File: src/rtl/stream_demux_pkg.sv
// Shared definitions for the registered 1-to-N stream demultiplexer.
// The FSM states are only used when STREAM_DEMUX_PKT_LOCK_EN is defined.
package stream_demux_pkg;

  // Packet-routing states:
  // IDLE   - waiting for the first beat of a packet.
  // LOCKED - routing every beat to the latched channel.
  // DROP   - discarding the rest of a packet whose first beat had a bad select.
  typedef enum logic [1:0] {
    IDLE   = 2'd0,
    LOCKED = 2'd1,
    DROP   = 2'd2
  } demux_state_t;

  // Low bit position of channel `ch` inside the flattened output data bus.
  function automatic int ch_offset(input int ch, input int data_w);
    return ch * data_w;
  endfunction

endpackage

File: src/rtl/stream_demux_slot.sv
// Single-channel output holding register for stream_demux_1xn.
// Holds one beat. A load takes priority over a drain, so a simultaneous
// drain and load keeps the slot full with the new beat.
module stream_demux_slot #(
  parameter int DATA_W = 8
) (
  input  logic              clk,
  input  logic              rst_n,
  input  logic              load,
  input  logic [DATA_W-1:0] load_data,
  input  logic              out_ready,
  output logic              space,
  output logic [DATA_W-1:0] out_data,
  output logic              out_valid
);

  logic [DATA_W-1:0] data_p1;
  logic              vld_p1;
  logic              drain;

  // The slot drains when its consumer takes the held beat.
  assign drain = vld_p1 & out_ready;

  // The slot can take a new beat when empty or when it is draining this cycle.
  assign space = ~vld_p1 | out_ready;

  // ---- stage p1: output holding register ----
  // Load replaces the held beat; otherwise a drain empties the slot.
  // While full and stalled, data and valid are held unchanged.
  always_ff @(posedge clk or negedge rst_n) begin
    if (!rst_n) begin
      vld_p1  <= 1'b0;
      data_p1 <= '0;
    end else if (load) begin
      vld_p1  <= 1'b1;
      data_p1 <= load_data;
    end else if (drain) begin
      vld_p1  <= 1'b0;
    end
  end

  assign out_data  = data_p1;
  assign out_valid = vld_p1;

endmodule

File: src/rtl/stream_demux_1xn.sv
// Registered 1-to-N stream demultiplexer with a valid/ready handshake on
// every port and one holding register per output channel.
// Optional packet-lock mode: define STREAM_DEMUX_PKT_LOCK_EN to route whole
// packets (delimited by s_last) to the channel selected by the first beat.
// Without the macro every beat is routed by its own s_sel and s_last is unused.
module stream_demux_1xn
  import stream_demux_pkg::*;
#(
  parameter int DATA_W = 8,
  parameter int N_CH   = 4,
  parameter int SEL_W  = $clog2(N_CH)
) (
  input  logic                     clk,
  input  logic                     rst_n,
  input  logic [DATA_W-1:0]        s_data,
  input  logic [SEL_W-1:0]         s_sel,
  input  logic                     s_valid,
  input  logic                     s_last,
  output logic                     s_ready,
  output logic [N_CH*DATA_W-1:0]   m_data,
  output logic [N_CH-1:0]          m_valid,
  input  logic [N_CH-1:0]          m_ready,
  output logic                     sel_err
);

  logic [SEL_W-1:0] route_sel;
  logic             route_hit;
  logic             sel_space;
  logic             drop_pkt;
  logic             accept;
  logic             sel_err_d;
  logic [N_CH-1:0]  slot_space;
  logic [N_CH-1:0]  slot_load;

`ifdef STREAM_DEMUX_PKT_LOCK_EN
  demux_state_t     state_q;
  demux_state_t     state_d;
  logic [SEL_W-1:0] lock_sel;
  logic [SEL_W-1:0] lock_sel_d;

  // Inside a locked packet the latched channel overrides the beat's own select.
  always_comb begin
    route_sel = (state_q == LOCKED) ? lock_sel : s_sel;
    drop_pkt  = (state_q == DROP);
  end

  // Packet FSM: lock on the first beat, release on the beat carrying s_last.
  always_comb begin
    state_d    = state_q;
    lock_sel_d = lock_sel;
    case (state_q)
      IDLE: begin
        if (accept && !s_last) begin
          if (route_hit) begin
            state_d    = LOCKED;
            lock_sel_d = s_sel;
          end else begin
            state_d = DROP;
          end
        end
      end
      LOCKED: begin
        if (accept && s_last) state_d = IDLE;
      end
      DROP: begin
        if (accept && s_last) state_d = IDLE;
      end
      default: state_d = IDLE;
    endcase
  end

  // Packet FSM state and latched channel.
  always_ff @(posedge clk or negedge rst_n) begin
    if (!rst_n) begin
      state_q  <= IDLE;
      lock_sel <= '0;
    end else begin
      state_q  <= state_d;
      lock_sel <= lock_sel_d;
    end
  end
`else
  logic unused_last;

  assign unused_last = s_last;

  // Every beat is routed by its own select; nothing is ever packet-dropped.
  always_comb begin
    route_sel = s_sel;
    drop_pkt  = 1'b0;
  end
`endif

  // Decode the routed channel: range check and free space of the target slot.
  // An out-of-range select leaves sel_space at 1 so the beat is swallowed.
  always_comb begin
    route_hit = 1'b0;
    sel_space = 1'b1;
    for (int k = 0; k < N_CH; k++) begin
      if (route_sel == SEL_W'(k)) begin
        route_hit = 1'b1;
        sel_space = slot_space[k];
      end
    end
  end

  // s_ready depends only on the select path and the slot state, never on s_valid.
  assign s_ready   = drop_pkt | sel_space;
  assign accept    = s_valid & s_ready;
  assign sel_err_d = accept & ~drop_pkt & ~route_hit;

  // Error pulse for a dropped beat, visible the cycle after its accept.
  always_ff @(posedge clk or negedge rst_n) begin
    if (!rst_n) begin
      sel_err <= 1'b0;
    end else begin
      sel_err <= sel_err_d;
    end
  end

  // One holding register per channel; each drains independently.
  for (genvar k = 0; k < N_CH; k++) begin : g_slot
    assign slot_load[k] = accept & ~drop_pkt & (route_sel == SEL_W'(k));

    stream_demux_slot #(
      .DATA_W(DATA_W)
    ) u_slot (
      .clk       (clk),
      .rst_n     (rst_n),
      .load      (slot_load[k]),
      .load_data (s_data),
      .out_ready (m_ready[k]),
      .space     (slot_space[k]),
      .out_data  (m_data[ch_offset(k, DATA_W) +: DATA_W]),
      .out_valid (m_valid[k])
    );
  end

endmodule

File: config.mk
export PLATFORM = asap7
export DESIGN_NAME = stream_demux_1xn
export DESIGN_NICKNAME = d
export VERILOG_FILES = /design/src/rtl/stream_demux_pkg.sv /design/src/rtl/stream_demux_slot.sv /design/src/rtl/stream_demux_1xn.sv
export SDC_FILE = /design/constraint.sdc
export NUM_CORES = 1
export LEC_CHECK = 0
export BUFFER_PORTS_ARGS = -buffer_cell BUFx3_ASAP7_75t_R
export CAP_MARGIN = 5
export CORE_MARGIN = 1
export CORE_UTILIZATION = 24
export CORNER = TC
export CTS_CLUSTER_DIAMETER = 50
export DETAILED_ROUTE_END_ITERATION = 16
export GPL_TIMING_DRIVEN = 0
export SETUP_SLACK_MARGIN = 30.0
export SLEW_MARGIN = 20
export SYNTH_ARGS = -nofsm -noshare
export SYNTH_HDL_FRONTEND = slang
export SYNTH_SLANG_ARGS = --single-unit
File: constraint.sdc
# times in ps, capacitances in fF
create_clock -name clk -period 180 [get_ports clk]
set_input_delay 0 -clock clk [delete_from_list [all_inputs] [get_ports clk]]
set_output_delay 0 -clock clk [all_outputs]
set_load 2 [all_outputs]
File: asap7_excerpts/config.mk
# From asap7/config.mk (excerpt)
# The design's config.mk overrides what is set with ?=.
export DONT_USE_CELLS          = *x1p*_ASAP7* *xp*_ASAP7*
export DONT_USE_CELLS          += SDF* ICG*
export IO_PLACER_H             ?= M4
export IO_PLACER_V             ?= M5
export PLACE_DENSITY ?= 0.60
export MIN_ROUTING_LAYER       ?= M2
export MIN_CLK_ROUTING_LAYER   ?= M4
export MAX_ROUTING_LAYER       ?= M7
File: asap7_excerpts/tech.lef
# From asap7/lef/asap7_tech_1x_201209.lef (excerpt)
LAYER M1
  TYPE ROUTING ;
  DIRECTION VERTICAL ;
  PITCH 0.036 ;
  WIDTH 0.018 ;
END M1
LAYER M2
  TYPE ROUTING ;
  DIRECTION HORIZONTAL ;
  WIDTH 0.018 ;
  PITCH 0.045 0.036 ;
END M2
LAYER M3
  TYPE ROUTING ;
  DIRECTION VERTICAL ;
  PITCH 0.036 ;
  WIDTH 0.018 ;
END M3
LAYER M4
  TYPE ROUTING ;
  DIRECTION HORIZONTAL ;
  PITCH 0.048 ;
  WIDTH 0.024 ;
END M4
LAYER M5
  TYPE ROUTING ;
  DIRECTION VERTICAL ;
  PITCH 0.048 ;
  WIDTH 0.024 ;
END M5
LAYER M6
  TYPE ROUTING ;
  DIRECTION HORIZONTAL ;
  PITCH 0.064 ;
  WIDTH 0.032 ;
END M6
LAYER M7
  TYPE ROUTING ;
  DIRECTION VERTICAL ;
  PITCH 0.064 ;
  WIDTH 0.032 ;
  TYPE ROUTING ;
  DIRECTION VERTICAL ;
END M7
# From asap7/lef/asap7sc7p5t_28_R_1x_220121a.lef (excerpt)
SITE asap7sc7p5t
  CLASS CORE ;
  SIZE 0.054 BY 0.270 ;
END asap7sc7p5t
File: asap7_excerpts/setRC.tcl
# From asap7/setRC.tcl (excerpt)
# kohm/um and fF/um, for estimates until the routed wires are extracted.
set_layer_rc -layer M2 -resistance 4.62311E-02 -capacitance 1.84542E-01
set_layer_rc -layer M3 -resistance 3.63251E-02 -capacitance 1.53955E-01
set_layer_rc -layer M4 -resistance 2.03083E-02 -capacitance 1.89434E-01
set_layer_rc -layer M5 -resistance 1.93005E-02 -capacitance 1.71593E-01
set_layer_rc -layer M6 -resistance 1.18619E-02 -capacitance 1.76146E-01
set_layer_rc -layer M7 -resistance 1.25311E-02 -capacitance 1.47030E-01
set_wire_rc -signal -resistance 3.23151E-02 -capacitance 1.73323E-01
set_wire_rc -clock -resistance 5.13971E-02 -capacitance 1.44549E-01
File: asap7_excerpts/cells.lib
/* Parts of the Liberty data used for synthesis and timing (excerpt, values as in the source).
   Cells: for some kinds of gate, the type with the most total area after synthesis (run 1). Some
   cells of the worst setup path after layout (run 1) are included. Delay tables are given for some
   arcs of that path, cut to the rows and columns near its slews and loads. Where several tables fit
   an arc's edges, the slowest sets its delay; tables that set no delay on this path are left out.
   Units and nominal conditions, the same in each file, are given once. Everything else is left out.
   */
/* asap7/lib/NLDM/asap7sc7p5t_AO_RVT_TT_nldm_211120.lib.gz */
library (asap7sc7p5t_AO_RVT_TT_nldm_211120) {
  delay_model : table_lookup;
  capacitive_load_unit (1,ff);
  leakage_power_unit : "1pW";
  time_unit : "1ps";
  voltage_unit : "1V";
  nom_temperature : 25;
  nom_voltage : 0.7;
  operating_conditions (PVT_0P7V_25C) {
    process : 1;
    temperature : 25;
    voltage : 0.7;
  }
  lu_table_template (delay_template_7x7_x1) {
    variable_1 : input_net_transition;
    variable_2 : total_output_net_capacitance;
  }
  cell (AO21x1_ASAP7_75t_R) {
    area : 0.08748;
    pin (Y) {
      direction : output;
      function : "(A1 * A2) + (B)";
      max_capacitance : 46.08;
      timing () {
        related_pin : "B";
        timing_sense : positive_unate;
        timing_type : combinational;
        when : "(!A1 * A2)";
        cell_fall (delay_template_7x7_x1) {
          index_1 ("10, 20, 40");
          index_2 ("0.72, 1.44");
          values ( \
            "22.0584, 25.1099", \
            "24.6174, 27.6486", \
            "28.9417, 32.0751" \
          );
        }
      }
    }
    pin (A1) {
      direction : input;
      capacitance : 0.556025;
      rise_capacitance : 0.556025;
      fall_capacitance : 0.547479;
    }
    pin (A2) {
      direction : input;
      capacitance : 0.57002;
      rise_capacitance : 0.57002;
      fall_capacitance : 0.56961;
    }
    pin (B) {
      direction : input;
      capacitance : 0.570737;
      rise_capacitance : 0.56451;
      fall_capacitance : 0.570737;
    }
  }
  cell (AOI21x1_ASAP7_75t_R) {
    area : 0.11664;
    leakage_power () {
      value : 126.959;
    }
    pin (Y) {
      direction : output;
      function : "(!A1 * !B) + (!A2 * !B)";
      max_capacitance : 23.04;
    }
    pin (A1) {
      direction : input;
      capacitance : 1.11252;
      rise_capacitance : 1.09883;
      fall_capacitance : 1.11252;
    }
    pin (A2) {
      direction : input;
      capacitance : 0.963289;
      rise_capacitance : 0.963289;
      fall_capacitance : 0.962465;
    }
    pin (B) {
      direction : input;
      capacitance : 1.13437;
      rise_capacitance : 1.13437;
      fall_capacitance : 1.1324;
    }
  }
}
/* asap7/lib/NLDM/asap7sc7p5t_INVBUF_RVT_TT_nldm_220122.lib.gz */
library (asap7sc7p5t_INVBUF_RVT_TT_nldm_211120) {
  lu_table_template (delay_template_7x7_x1) {
    variable_1 : input_net_transition;
    variable_2 : total_output_net_capacitance;
  }
  cell (BUFx6f_ASAP7_75t_R) {
    area : 0.1458;
    pin (Y) {
      direction : output;
      function : "A";
      max_capacitance : 184.32;
      timing () {
        related_pin : "A";
        timing_sense : positive_unate;
        timing_type : combinational;
        cell_fall (delay_template_7x7_x1) {
          index_1 ("10, 20");
          index_2 ("2.88, 5.76");
          values ( \
            "17.6858, 19.9362", \
            "21.2604, 23.4789" \
          );
        }
      }
    }
    pin (A) {
      direction : input;
      capacitance : 1.20287;
      rise_capacitance : 1.20169;
      fall_capacitance : 1.20287;
    }
  }
  cell (INVx1_ASAP7_75t_R) {
    area : 0.04374;
    leakage_power () {
      value : 51.1588;
    }
    pin (Y) {
      direction : output;
      function : "!A";
      max_capacitance : 46.08;
    }
    pin (A) {
      direction : input;
      capacitance : 0.619928;
      rise_capacitance : 0.619928;
      fall_capacitance : 0.619647;
    }
  }
}
/* asap7/lib/NLDM/asap7sc7p5t_OA_RVT_TT_nldm_211120.lib.gz */
library (asap7sc7p5t_OA_RVT_TT_nldm_211120) {
  lu_table_template (delay_template_7x7_x1) {
    variable_1 : input_net_transition;
    variable_2 : total_output_net_capacitance;
  }
  cell (OA211x2_ASAP7_75t_R) {
    area : 0.11664;
    pin (Y) {
      direction : output;
      function : "(A1 * B * C) + (A2 * B * C)";
      max_capacitance : 92.16;
      timing () {
        related_pin : "A2";
        timing_sense : positive_unate;
        timing_type : combinational;
        cell_fall (delay_template_7x7_x1) {
          index_1 ("5, 10, 20");
          index_2 ("1.44, 2.88");
          values ( \
            "31.5578, 35.5282", \
            "32.887, 36.8456", \
            "35.7935, 39.7477" \
          );
        }
      }
    }
    pin (A1) {
      direction : input;
      capacitance : 0.488092;
      rise_capacitance : 0.483123;
      fall_capacitance : 0.488092;
    }
    pin (A2) {
      direction : input;
      capacitance : 0.516908;
      rise_capacitance : 0.516651;
      fall_capacitance : 0.516908;
    }
    pin (B) {
      direction : input;
      capacitance : 0.393812;
      rise_capacitance : 0.393812;
      fall_capacitance : 0.387549;
    }
    pin (C) {
      direction : input;
      capacitance : 0.404454;
      rise_capacitance : 0.404454;
      fall_capacitance : 0.395856;
    }
  }
}
/* asap7/lib/NLDM/asap7sc7p5t_SEQ_RVT_TT_nldm_220123.lib */
library (asap7sc7p5t_SEQ_RVT_TT_nldm_220123) {
  lu_table_template (delay_template_7x7) {
    variable_1 : input_net_transition;
    variable_2 : total_output_net_capacitance;
  }
  cell (DFFASRHQNx1_ASAP7_75t_R) {
    area : 0.37908;
    leakage_power () {
      value : 288.555;
    }
    pin (QN) {
      direction : output;
      function : "IQN";
      max_capacitance : 46.08;
      timing () {
        related_pin : "CLK";
        timing_sense : non_unate;
        timing_type : rising_edge;
        cell_fall (delay_template_7x7) {
          index_1 ("10, 20, 40");
          index_2 ("0.72, 1.44, 2.88");
          values ( \
            "54.0278, 59.8579, 68.9454", \
            "57.3852, 63.2169, 72.3062", \
            "63.0432, 68.8819, 77.9739" \
          );
        }
      }
    }
    pin (CLK) {
      direction : input;
      capacitance : 0.462899;
      rise_capacitance : 0.462899;
      fall_capacitance : 0.461096;
    }
    pin (D) {
      direction : input;
      capacitance : 0.561679;
      rise_capacitance : 0.561679;
      fall_capacitance : 0.558755;
    }
    pin (RESETN) {
      direction : input;
      capacitance : 0.73979;
      rise_capacitance : 0.73979;
      fall_capacitance : 0.737324;
    }
    pin (SETN) {
      direction : input;
      capacitance : 1.07945;
      rise_capacitance : 1.07724;
      fall_capacitance : 1.07945;
    }
    ff (IQN,IQNN) {
      clear : "!SETN";
      clocked_on : "CLK";
      next_state : "!D";
      preset : "!RESETN";
    }
  }
}
/* asap7/lib/NLDM/asap7sc7p5t_SIMPLE_RVT_TT_nldm_211120.lib.gz */
library (asap7sc7p5t_SIMPLE_RVT_TT_nldm_211120) {
  lu_table_template (delay_template_7x7_x1) {
    variable_1 : input_net_transition;
    variable_2 : total_output_net_capacitance;
  }
  cell (AND5x1_ASAP7_75t_R) {
    area : 0.11664;
    leakage_power () {
      value : 82.2591;
    }
    pin (Y) {
      direction : output;
      function : "(A * B * C * D * E)";
      max_capacitance : 368.64;
    }
    pin (A) {
      direction : input;
      capacitance : 0.515454;
      rise_capacitance : 0.513543;
      fall_capacitance : 0.515454;
    }
    pin (B) {
      direction : input;
      capacitance : 0.467662;
      rise_capacitance : 0.467662;
      fall_capacitance : 0.45698;
    }
    pin (C) {
      direction : input;
      capacitance : 0.466734;
      rise_capacitance : 0.466734;
      fall_capacitance : 0.454886;
    }
    pin (D) {
      direction : input;
      capacitance : 0.468173;
      rise_capacitance : 0.468173;
      fall_capacitance : 0.455267;
    }
    pin (E) {
      direction : input;
      capacitance : 0.505024;
      rise_capacitance : 0.505024;
      fall_capacitance : 0.491115;
    }
  }
  cell (OR2x2_ASAP7_75t_R) {
    area : 0.08748;
    pin (Y) {
      direction : output;
      function : "(A) + (B)";
      max_capacitance : 92.16;
      timing () {
        related_pin : "A";
        timing_sense : positive_unate;
        timing_type : combinational;
        cell_fall (delay_template_7x7_x1) {
          index_1 ("20, 40, 80");
          index_2 ("1.44, 2.88");
          values ( \
            "27.2694, 30.695", \
            "31.9169, 35.3714", \
            "38.7276, 42.3863" \
          );
        }
      }
    }
    pin (A) {
      direction : input;
      capacitance : 0.506717;
      rise_capacitance : 0.495458;
      fall_capacitance : 0.506717;
    }
    pin (B) {
      direction : input;
      capacitance : 0.520764;
      rise_capacitance : 0.520764;
      fall_capacitance : 0.519559;
    }
  }
}
; ---- The excerpt's cells in the synthesized netlist (run 1)
[synth_cells_by_type]
columns = lib_cell, n, total_area_um2
row1 = DFFASRHQNx1, 36, 13.647
row2 = AOI21x1, 16, 1.866
row3 = INVx1, 40, 1.750
row4 = AO21x1, 19, 1.662
row5 = AND5x1, 8, 0.933
row6 = BUFx6f, 4, 0.583
row7 = OR2x2, 3, 0.262
row8 = OA211x2, 2, 0.233
row9 = types not in the excerpt (15), 50, 4.768
row10 = all cells, 178, 25.705

; ---- Worst setup path after layout (run 1), arc by arc
; With extracted wires. A load is pins plus wire; the timer also models wire resistance, so a delay can differ from the table's value at that load.
[layout_launch]
path_kind = flip-flop to output port
launch_clk_at_ps = 53.1
[layout_arcs]
columns = lib_cell, pins, edge_in_out, wire_delay_in_ps, input_slew_ps, load_fF, cell_delay_ps
row1 = DFFASRHQNx1, CLK -> QN, rise -> fall, 0.0, 34.7, 1.27, 65.9
row2 = OR2x2, A -> Y, fall -> fall, 0.1, 26.0, 1.42, 28.6
row3 = BUFx6f, A -> Y, fall -> fall, 0.1, 11.2, 2.31, 17.6
row4 = OA211x2, A2 -> Y, fall -> fall, 0.3, 7.3, 0.73, 30.2
row5 = AO21x1, B -> Y, fall -> fall, 0.1, 12.9, 1.14, 24.6
row6 = BUFx3, A -> Y, fall -> fall, 0.1, 14.1, 2.25, 21.0
[layout_capture]
arrival_ps = 242.0
required_time_ps = 180.0
slack_ps = -62.0

==> reports/metrics.yaml, run 1 <==
worst_setup_path:
  cp_max_fo: 2
  r2r-start: "g_slot[3].u_slot.out_valid"
  cp.arrival_ps: 242
  path_buf_inv: 2
  cp_cell_sequence: "OR2x2, BUFx6f, OA211x2, AO21x1, BUFx3"
  cpPeakStageDelay_ps: 66
  cpMaxStageDelayCell: "DFFASRHQNx1_ASAP7_75t_R"
  worst_setup_path_endpoint: "s_ready"
  timing.critical_path.from: "g_slot[3].u_slot.out_valid"
  critical_path_depth: 5
  worstReg2RegEnd: "g_slot[3].u_slot.out_data[2]"
  cp-start-kind: "flip-flop"
  crit_required_ps: 180
  worstSetupEndpointType: "output pin"
  rr_worst_depth: 5
  criticalPathCategory: "flip-flop to output pin"
  r2r_slack_ps: -24
  worst_path_dominant_cell_family: "flip-flops"
routing:
  avgRoutedWirePerCell_um: 1.68
  route.final.wire_length_um: 687
  post-route-drc-count: 0
  ant_nets: 0
  viasPerCell: 5.46
  drt_pass1_iterations: 2
  vias: 2226
  dr.first_iter.drc_count: 35
floorplanning:
  pin_count: 56
  coreArea_um2: 106
  die_area_um2: 152
  die_width_um: 12.3
  floorplan.initialDensity_pct: 24.3
  row_count: 38
  die-height_um: 12.3
sta:
  max_freq_ghz: 4.13
  period_needed_ps: 242
  finalSetupViolCount: 39
  fin_skew_ps: 4.67
  worstMarginPinSlew_ps: 169
  slew_violations: 0
  final-hold-violation-count: 3
  slew_headroom_pct: 47.3
  rsz0062_at_grt: "yes"
  fin_ws_ps: -62.0
  final.hold.worst_slack_ps: -3.19
  finalSetupTns_ps: -438
  fin_crit_sh_pct: 134
pwr:
  power_density_of_the_placed_cells_nw_per_um2: 17100
  post-layout-total-power_uw: 717
  vdd_drop_max_mv: 4.50
  cellLeakagePower_nw: 31.7
logic_synthesis:
  synth_compound_gate_area_share_pct: 21.4
  synth.avg_cell_area_um2: 0.144
  yosys.area_share.simple_pct: 12.3
  synth_largest_type_area_fraction_pct: 53.1
  post_synth_main_area_contributors: "DFFASRHQNx1_ASAP7_75t_R, AOI21x1_ASAP7_75t_R, INVx1_ASAP7_75t_R"
  synth-seq-area-share_pct: 53.1
  synthAdderAreaFrac_pct: 0
  syn_area_um2: 25.7
  synthesis.instances: 178
  ys_seq_elements: 36
  ys_types: 23
  synth_xor_area_share_pct: 0
  yosys_warnings: 1
  synth_area_leader_cell: "DFFASRHQNx1_ASAP7_75t_R"
  main_combinational_cell_family_by_area_after_synthesis: "compound AO/OA/AOI/OAI gates"
grt:
  first_global_vias: 2072
  grt_first_pass_wirelength_um: 1050
  grt_remaining_overflow: 0
  grt_max_degree: 37
  grt.total_usage_pct: 5.57
placed_design:
  dp.cells: 342
  post-dp-hpwl_um: 461
  portBuffers: 53
  gpl.final_weighted_congestion: 0.529
  detailed_place.area_um2: 35.6
final_layout:
  area_delta_synth_final_pct: 63.1
  post-route-cell-area_um2: 41.9
  finish.cell_count_without_fillers: 408
  drive_above_1_share_pct: 52.1
  layout_common_cells: "BUFx3_ASAP7_75t_R, INVx1_ASAP7_75t_R, DFFASRHQNx1_ASAP7_75t_R, TIEHIx1_ASAP7_75t_R, BUFx2_ASAP7_75t_R"
  layout.nets: 350
  diodes: 0
  layout.cells.most_common: "BUFx3_ASAP7_75t_R"
  fillers: 546
clocking:
  clock_sinks: 36
  clk_root_buffer_cell: "BUFx2_ASAP7_75t_R"
  cts_tree: "done"
  clkLatencyLatePin_ps: 53
  clock_tree.buffer_depth: 2
  h_tree_depth: 2
  clkTransAtPathRegs_ps: 35
  numCtsBuffers: 5
run:
  drv.max_cap_violation_count: 0
status:
  violations: "hold timing, setup timing"
  status: "complete, but fails checks"
min_path:
  hold_path.class: "input port to asynchronous set/reset pin"
## cells by family (layout without fill, tap and decap cells)
group / after synthesis / after routing
buffers and inverters: 57 / 175
AO/OA/AOI/OAI: 54 / 54
flip-flops: 36 / 36
AND/OR/NAND/NOR: 29 / 30
other: 2 / 37
## report_power, final
part           switching, mW  internal, mW
combinational          0.132         0.172
clock                 0.0791        0.0654
sequential            0.0193         0.250
total                  0.230         0.487
## routing by layer
metal,wire length [um],vias up,track usage [%]
M7,0,-,0
M6,0,0,0
M5,24,0,1.53
M4,77,29,2.28
M3,302,136,9.95
M2,283,1205,13.7
M1,-,856,-
## how the worst min path moves through the flow
stage,slack (ps),endpoint,depth (start not counted),from
2_1_floorplan,-21,g_slot[0].u_slot.out_data[0],0,rst_n
3_3_place_gp,20,g_slot[3].u_slot.out_valid,1,rst_n
3_5_place_dp,20,g_slot[3].u_slot.out_valid,1,rst_n
4_1_cts,2,g_slot[3].u_slot.out_valid,3,rst_n
5_1_grt,0.9,g_slot[3].u_slot.out_data[7],4,s_data[7]
6_report,-3,g_slot[3].u_slot.out_valid,3,rst_n
## area by class of cell
type                            instances  area, um2  area share [%]
Tap cell                               76       2.22            5.29
Tie cell                               37       1.62            3.86
Timing Repair Buffer                  111       9.68            23.1
Clock buffer                            7      0.714            1.70
Sequential cell                        36       13.6            32.5
Inverter                               41       1.87            4.45
Buffer                                 16       1.88            4.49
Multi-Input combinational cell         84       10.3            24.6
## registers in the layout, indices dropped and copies added (netlist names)
| signal | cells |
|---|---|
| g_slot.u_slot.out_data | 32 |
| g_slot.u_slot.out_valid | 4 |
## metrics by stage
| stage | worst slack, ps | utilization, % |
|---|---|---|
| floorplan | 2.48 | - |
| global placement | -9.09 | 33.7 |
| detailed placement | -10.1 | 33.7 |
| CTS | -62.4 | 38.5 |
| global route | -71.0 | 39.6 |
| finish | -62.0 | 39.6 |
## synthesized netlist by cell type
cell	n
AND2x4_ASAP7_75t_R	2
AND3x1_ASAP7_75t_R	1
AND4x1_ASAP7_75t_R	1
AND5x1_ASAP7_75t_R	8
AO21x1_ASAP7_75t_R	19
AO21x2_ASAP7_75t_R	8
AOI21x1_ASAP7_75t_R	16
BUFx2_ASAP7_75t_R	8
BUFx3_ASAP7_75t_R	4
BUFx6f_ASAP7_75t_R	4
DFFASRHQNx1_ASAP7_75t_R	36
INVx1_ASAP7_75t_R	40
INVx2_ASAP7_75t_R	1
NAND2x1_ASAP7_75t_R	1
NOR2x1_ASAP7_75t_R	2
OA211x2_ASAP7_75t_R	2
OA21x2_ASAP7_75t_R	9
OR2x2_ASAP7_75t_R	3
OR3x1_ASAP7_75t_R	2
OR4x1_ASAP7_75t_R	1
OR5x1_ASAP7_75t_R	8
TIEHIx1_ASAP7_75t_R	1
TIELOx1_ASAP7_75t_R	1
## timing repair
action / CTS / global route
endpoints found under the setup margin: 71 / 72
hold endpoints to repair: 64 / 0
pin swaps: 7 / 7
gates cloned: 0 / 3
setup buffers: 23 / 6
resized for setup: 13 / 11
hold buffers: 27 / 0
## worst min-delay path: stages
cell	delay, ps
BUFx2_ASAP7_75t_R	13
BUFx3_ASAP7_75t_R	14
BUFx2_ASAP7_75t_R	68
No activity file was read; power rests on OpenSTA's default activity.
==> run 2: changes to the inputs <==
CORE_ASPECT_RATIO = 1.1   (was not set)
==> run 2 against run 1 <==
Against the previous run:
- the run still ends with hold timing, setup timing unresolved
- fmax hardly changed
- highest routed layer unchanged
- global-route usage fell by 0.062 points
- largest power group unchanged
- first-iteration DRC count decreased by 31%
- critical path depth stayed put
- clock power fell by 9%
- largest cell class unchanged
- non-clock buffer count is 3 higher
- die area hardly changed
- setup slack got worse by 0.067 ps
- count of clock-buffer cells in the layout stayed put
==> reports/metrics.yaml, run 2 (synthesis results as in run 1) <==
floorplanning:
  die-height_um: 12.9  # +4.1%
  row_count: 39  # +2.6%
  floorplan.initialDensity_pct: 24.8  # +0.55 points
  die_width_um: 11.9  # -3.9%
  die_area_um2: 153  # about the same
  pin_count: 56  # unchanged
  coreArea_um2: 103  # -2.2%
grt:
  grt_first_pass_wirelength_um: 1050  # -0.57%
  busiest_layer: "M2"
  m4_track_utilization_from_global_routing_pct: 2.33  # +0.052 points
  grt_max_degree: 37  # unchanged
  grt_remaining_overflow: 0  # unchanged
  m2_usage_pct: 12.4  # -1.3 points
  grt.total_usage_pct: 5.51  # -0.062 points
  grt_util_m3_pct: 10.9  # +0.99 points
  first_global_vias: 2116  # +2.1%
worst_setup_path:
  r2r_slack_ps: -24  # about the same
  cp.arrival_ps: 242  # about the same
  criticalPathCategory: "flip-flop to output pin"
  rr_worst_depth: 5  # unchanged
  cp_max_fo: 2  # unchanged
  worstReg2RegEnd: "g_slot[3].u_slot.out_data[6]"
  cp-start-kind: "flip-flop"
  r2r-start: "g_slot[3].u_slot.out_valid"
  worstSetupEndpointType: "output pin"
  crit_required_ps: 180  # about the same
sta:
  fin_skew_ps: 4.40  # -0.277 ps
  final.hold.worst_slack_ps: -8.80  # -5.61 ps
  fin_ws_ps: -62.1  # -0.0669 ps
  slew_violations: 0  # unchanged
  finalSetupViolCount: 30  # -23%
  slew_headroom_pct: 48.7  # +1.4 points
  worstMarginPinSlew_ps: 164  # -4.37 ps
  final-hold-violation-count: 1  # -2
  fin_crit_sh_pct: 134  # about the same
  period_needed_ps: 242  # +0.0669 ps
  rsz0062_at_grt: "yes"
  max_freq_ghz: 4.13  # about the same
final_layout:
  layout.nets: 354  # +1.1%
  seq_area_um2: 13.6  # unchanged
  number_of_flip_flops_in_the_largest_register: 32  # unchanged
  layout.cells.most_common: "BUFx3_ASAP7_75t_R"
  diodes: 0  # unchanged
  area_delta_synth_final_pct: 63.4
  finish.cell_count_without_fillers: 414  # +1.5%
  area_of_combinational_cells_with_multiple_inputs_um2: 10.3  # +0.28%
  drive_above_1_share_pct: 52.1  # about the same
  fillers: 532  # -2.6%
  post-route-cell-area_um2: 42.0  # +0.14%
  layout_common_cells: "BUFx3_ASAP7_75t_R, INVx1_ASAP7_75t_R, BUFx2_ASAP7_75t_R"
placed_design:
  portBuffers: 53  # unchanged
  detailed_place.area_um2: 35.7  # +0.16%
  dpl_worst_slack_ps: -9.72  # +0.406 ps
  post-dp-hpwl_um: 454  # -1.4%
  dp.cells: 344  # +0.58%
  gpl.final_weighted_congestion: 0.530  # about the same
routing:
  drt_pass1_iterations: 2  # unchanged
  route.final.wire_length_um: 679  # -1.2%
  post-route-drc-count: 0  # unchanged
  ant_nets: 0  # unchanged
  viasPerCell: 5.47  # +0.23%
  dr.first_iter.drc_count: 24  # -31%
  avgRoutedWirePerCell_um: 1.64  # -2.6%
  vias: 2264  # +1.7%
clocking:
  cts_tree: "done"
  clk_root_buffer_cell: "BUFx2_ASAP7_75t_R"
  numCtsBuffers: 5  # unchanged
  clock_tree.buffer_depth: 2  # unchanged
  clkTransAtPathRegs_ps: 34  # about the same
  clkLatencyLatePin_ps: 52  # about the same
  h_tree_depth: 2  # unchanged
  clock_sinks: 36  # unchanged
status:
  status: "complete, but fails checks"
  violations: "hold timing, setup timing"
min_path:
  min_delay_worst_endpoint: "g_slot[1].u_slot.out_valid"
  hold_depth: 4
  hold_path.class: "input port to flip-flop"
  min_from: "m_ready[1]"
pwr:
  cellLeakagePower_nw: 31.3  # -1.2%
  power_density_of_the_placed_cells_nw_per_um2: 16900  # -1.1%
  vdd_drop_max_mv: 4.75  # +5.4%
run:
  drv.max_cap_violation_count: 0  # unchanged
## run 2: cell types whose count changed in the layout (fill, tap and decap cells not counted)
cell / previous run / this run
NAND2x1_ASAP7_75t_R: 0 / 1
BUFx6f_ASAP7_75t_R: 15 / 12
BUFx8_ASAP7_75t_R: 2 / 0
BUFx10_ASAP7_75t_R: 0 / 1
BUFx3_ASAP7_75t_R: 83 / 87
NOR2x1_ASAP7_75t_R: 1 / 2
INVx2_ASAP7_75t_R: 3 / 4
INVx3_ASAP7_75t_R: 1 / 0
NAND2x2_ASAP7_75t_R: 1 / 0
BUFx2_ASAP7_75t_R: 34 / 37
## run 2: critical path, stage by stage (launching register included)
cell and delay (ps):
DFFASRHQNx1_ASAP7_75t_R 67, OR2x2_ASAP7_75t_R 29, BUFx6f_ASAP7_75t_R 17, OA211x2_ASAP7_75t_R 30, AO21x1_ASAP7_75t_R 25, BUFx3_ASAP7_75t_R 21
## run 2: repair_timing
item	in CTS	in global routing
hold endpoints to repair	64	3
resized for setup	17	1
setup endpoints to repair	62	72
pin swaps	14	3
gates cloned	3	1
setup buffers	19	12
hold buffers	26	2
## run 2: routing by layer
| metal | share of wire [%] | routed length [um] |
|---|---|---|
| M5 | 2.9 | 20 |
| M3 | 49 | 333 |
| M4 | 10 | 71 |
| M2 | 37 | 253 |
| M7 | 0 | 0 |
| M6 | 0 | 0 |
## run 2: cell type report
cell class / instances / share of cell area [%]
Tie cell: 37 / 3.85
Timing Repair Buffer: 114 / 23.5
Inverter: 41 / 4.41
Sequential cell: 36 / 32.5
Multi-Input combinational cell: 85 / 24.6
Clock buffer: 7 / 1.53
Buffer: 16 / 4.20
Tap cell: 78 / 5.42
## run 2: how the worst max path moves through the flow
stage / from / to / slack, ps / depth (start not counted)
floorplan: g_slot[1].u_slot.out_valid / g_slot[1].u_slot.out_data[1] / 2 / 4
global placement: g_slot[3].u_slot.out_valid / s_ready / -9 / 5
detailed placement: g_slot[3].u_slot.out_valid / s_ready / -10 / 5
CTS: g_slot[3].u_slot.out_valid / s_ready / -63 / 5
global route: g_slot[3].u_slot.out_valid / s_ready / -73 / 5
finish: g_slot[3].u_slot.out_valid / s_ready / -62 / 5
## run 2: per-stage QoR
stage	util [%]	TNS (ps)	total power, mW
after global placement	34.5	-82.1	0.513
final	40.6	-425	0.710
after CTS	39.3	-357	0.691
after floorplan	-	0	0.416
after global routing	40.6	-609	0.737
after detailed placement	34.5	-89.1	0.514
## run 2: report_power, final
part           internal, mW  switching, mW  leakage (nW)
logic                 0.175          0.133          24.4
clock network        0.0570         0.0753         0.716
registers             0.250         0.0193          6.24
==> run 3: changes to the inputs <==
CORE_MARGIN = 2   (was 1)
SYNTH_HIERARCHICAL = 1   (was not set)
SYNTH_MINIMUM_KEEP_SIZE = 0   (was not set)
==> run 3 against run 2 <==
Against the previous run:
- the flow still finishes with violations (hold timing, setup timing)
- cell count is 5.1% lower
- largest power group unchanged
- highest routed layer unchanged
- combinational power is 14% lower
- wire length is 2.8% lower
- via count is 14% lower
- sequential power is 6% lower
- sequential share of layout area is 3.0 points higher
==> reports/metrics.yaml, run 3 <==
pwr:
  post-layout-total-power_uw: 660  # -7.1%
  power_density_of_the_placed_cells_nw_per_um2: 17200  # +1.5%
  vdd_drop_max_mv: 3.70  # -22%
  cellLeakagePower_nw: 32.0  # +2.3%
final_layout:
  post-route-cell-area_um2: 38.4  # -8.5%
  fillers: 528  # -0.75%
  layout.nets: 334  # -5.6%
  postLayoutCoreUtil_pct: 39.2  # -1.4 points
  finish.cell_count_without_fillers: 393  # -5.1%
  number_of_flip_flops_in_the_largest_register: 32  # unchanged
  area_delta_synth_final_pct: 57.1
  drive_above_1_share_pct: 64.7  # +13 points
  diodes: 0  # unchanged
  layout_common_cells: "BUFx3_ASAP7_75t_R, INVx1_ASAP7_75t_R, DFFASRHQNx1_ASAP7_75t_R, TIEHIx1_ASAP7_75t_R"
  layout.cells.most_common: "BUFx3_ASAP7_75t_R"
placed_design:
  portBuffers: 53  # unchanged
  dp.cells: 332  # -3.5%
  gpl.final_weighted_congestion: 0.535  # +0.98%
  detailed_place.area_um2: 32.8  # -8.0%
  post-dp-hpwl_um: 442  # -2.6%
  dpl_worst_slack_ps: -33.6  # -23.8 ps
routing:
  route.final.wire_length_um: 660  # -2.8%
  post-route-drc-count: 0  # unchanged
  drt_pass1_iterations: 2  # unchanged
  ant_nets: 0  # unchanged
  detailroute.wirelength.m3_um: 292  # -12%
  avgRoutedWirePerCell_um: 1.68  # +2.4%
  vias: 1943  # -14%
  dr.first_iter.drc_count: 24  # unchanged
  viasPerCell: 4.94  # -9.6%
  top_layer_used: "M5"
  m4_wirelength_um: 74  # +4.2%
  wirelength_m2_um: 276  # +9.1%
worst_setup_path:
  criticalPathCategory: "flip-flop to output pin"
  worstSetupEndpointType: "output pin"
  cp_max_fo: 2  # unchanged
  cp.arrival_ps: 234  # -8 ps
  worstReg2RegEnd: "g_slot[1].u_slot/out_data[3]"
  r2r_slack_ps: -51  # -28 ps
  rr_worst_depth: 6  # +1
  r2r-start: "g_slot[1].u_slot/out_valid"
  crit_required_ps: 180  # about the same
  worst_setup_path_endpoint: "s_ready"
  timing.critical_path.from: "g_slot[3].u_slot/out_valid"
  cp-start-kind: "flip-flop"
sta:
  final-hold-violation-count: 5  # +4
  slew_headroom_pct: 50.6  # +1.9 points
  finalSetupTns_ps: -1437  # -1012 ps
  fin_crit_sh_pct: 130  # -4.4 points
  fin_skew_ps: 4.07  # -0.325 ps
  final.hold.worst_slack_ps: -0.789  # +8.01 ps
  rsz0062_at_grt: "yes"
  slew_violations: 0  # unchanged
  max_freq_ghz: 4.27  # +3.4%
  worstMarginPinSlew_ps: 158  # -6.17 ps
  finalSetupViolCount: 38  # +27%
  fin_ws_ps: -54.1  # +7.94 ps
  period_needed_ps: 234  # -7.94 ps
logic_synthesis:
  ys_seq_elements: 36  # unchanged
  synthesis.instances: 171  # -3.9%
  ys.flop_type: "DFFASRHQNx1_ASAP7_75t_R"
  async_flop_share_pct: 100  # unchanged
  synth.most_common_cell: "INVx1_ASAP7_75t_R"
  synth-seq-area-share_pct: 55.8  # +2.7 points
  synth_largest_type_area_fraction_pct: 55.8  # +2.7 points
  syn_area_um2: 24.5  # -4.8%
  most_used_standard_cells_in_the_synthesized_netlist: "INVx1_ASAP7_75t_R, DFFASRHQNx1_ASAP7_75t_R, AND2x2_ASAP7_75t_R, AO21x2_ASAP7_75t_R"
  yosys_warnings: 36  # +35
  post_synth_main_area_contributors: "DFFASRHQNx1_ASAP7_75t_R, AO21x2_ASAP7_75t_R, AND2x2_ASAP7_75t_R"
  ys_types: 15  # -35%
  synth_area_leader_cell: "DFFASRHQNx1_ASAP7_75t_R"
  synth.avg_cell_area_um2: 0.143  # -0.93%
status:
  violations: "hold timing, setup timing"
  status: "complete, but fails checks"
clocking:
  clock_tree.buffer_depth: 2  # unchanged
  h_tree_depth: 2  # unchanged
  clk_root_buffer_cell: "BUFx2_ASAP7_75t_R"
  clock_sinks: 36  # unchanged
  cts_tree: "done"
  numCtsBuffers: 5  # unchanged
  clkLatencyLatePin_ps: 53  # about the same
  clkTransAtPathRegs_ps: 36  # +2 ps
run:
  drv.max_cap_violation_count: 0  # unchanged
grt:
  grt_max_degree: 37  # unchanged
  grt_remaining_overflow: 0  # unchanged
  grt_first_pass_wirelength_um: 996  # -5.0%
  first_global_vias: 1818  # -14%
  grt.total_usage_pct: 4.06  # -1.4 points
floorplanning:
  row_count: 38  # -2.6%
  coreArea_um2: 98.1  # -5.2%
  die_width_um: 13.6  # +15%
  die-height_um: 14.6  # +13%
  die_area_um2: 199  # +30%
  pin_count: 56  # unchanged
  floorplan.initialDensity_pct: 24.9  # +0.11 points
min_path:
  hold_path.class: "input port to asynchronous set/reset pin"
[run 3: worst min-delay path by stage]
stage	start	to	cells past startpoint
3_5_place_dp	rst_n	g_slot[2].u_slot/out_data[7]	1
3_3_place_gp	rst_n	g_slot[2].u_slot/out_data[7]	1
5_1_grt	s_sel[0]	g_slot[3].u_slot/out_valid	4
6_report	rst_n	g_slot[2].u_slot/out_data[7]	3
4_1_cts	s_sel[0]	g_slot[1].u_slot/out_valid	4
2_1_floorplan	rst_n	g_slot[0].u_slot/out_data[0]	0
[run 3: layout make-up]
| class | count | area, um2 | area share [%] |
|---|---|---|---|
| Buffer | 5 | 0.656 | 1.71 |
| Clock buffer | 6 | 0.569 | 1.48 |
| Clock inverter | 2 | 0.160 | 0.417 |
| Inverter | 44 | 2.13 | 5.54 |
| Multi-Input combinational cell | 83 | 8.25 | 21.5 |
| Sequential cell | 36 | 13.6 | 35.5 |
| Tap cell | 76 | 2.22 | 5.77 |
| Tie cell | 37 | 1.62 | 4.21 |
| Timing Repair Buffer | 102 | 9.04 | 23.5 |
| Timing Repair inverter | 2 | 0.146 | 0.379 |
[run 3: repair_timing]
| item | in CTS | in global routing |
|---|---|---|
| hold buffers | 22 | 0 |
| gates cloned | 4 | 0 |
| gates resized for setup | 16 | 4 |
| setup endpoints to repair | 73 | 73 |
| pin swaps | 10 | 7 |
| endpoints found under the hold margin | 71 | 0 |
| setup buffers | 20 | 7 |
[run 3: cell families (layout without fill, tap and decap cells)]
kind of cell	Yosys count	in the layout	synth area share, %
buf+inv	49	161	10.5
simple gates	47	49	18.5
flops	36	36	55.8
compound gates	34	34	14.3
other cells	5	37	0.894
[run 3: layer usage]
| layer | up-vias | GRT usage (%) |
|---|---|---|
| M1 | 761 | - |
| M2 | 1048 | 9.24 |
| M3 | 112 | 7.40 |
| M4 | 22 | 2.38 |
| M5 | 0 | 0.935 |
| M6 | 0 | 0 |
| M7 | - | 0 |
[run 3: worst max-delay path, stage by stage (launching register included)]
cell and delay [ps]:
DFFASRHQNx1_ASAP7_75t_R 66, OR2x2_ASAP7_75t_R 29, BUFx6f_ASAP7_75t_R 17, NAND2x1_ASAP7_75t_R 8, OA211x2_ASAP7_75t_R 30, NOR2x2_ASAP7_75t_R 12
BUFx6f_ASAP7_75t_R 18
[run 3: power breakdown]
part	internal, mW	leakage [nW]	switching, mW	total (mW)
logic	0.152	25.2	0.114	0.266
registers	0.240	6.01	0.0122	0.252
clock network	0.0565	0.827	0.0845	0.141
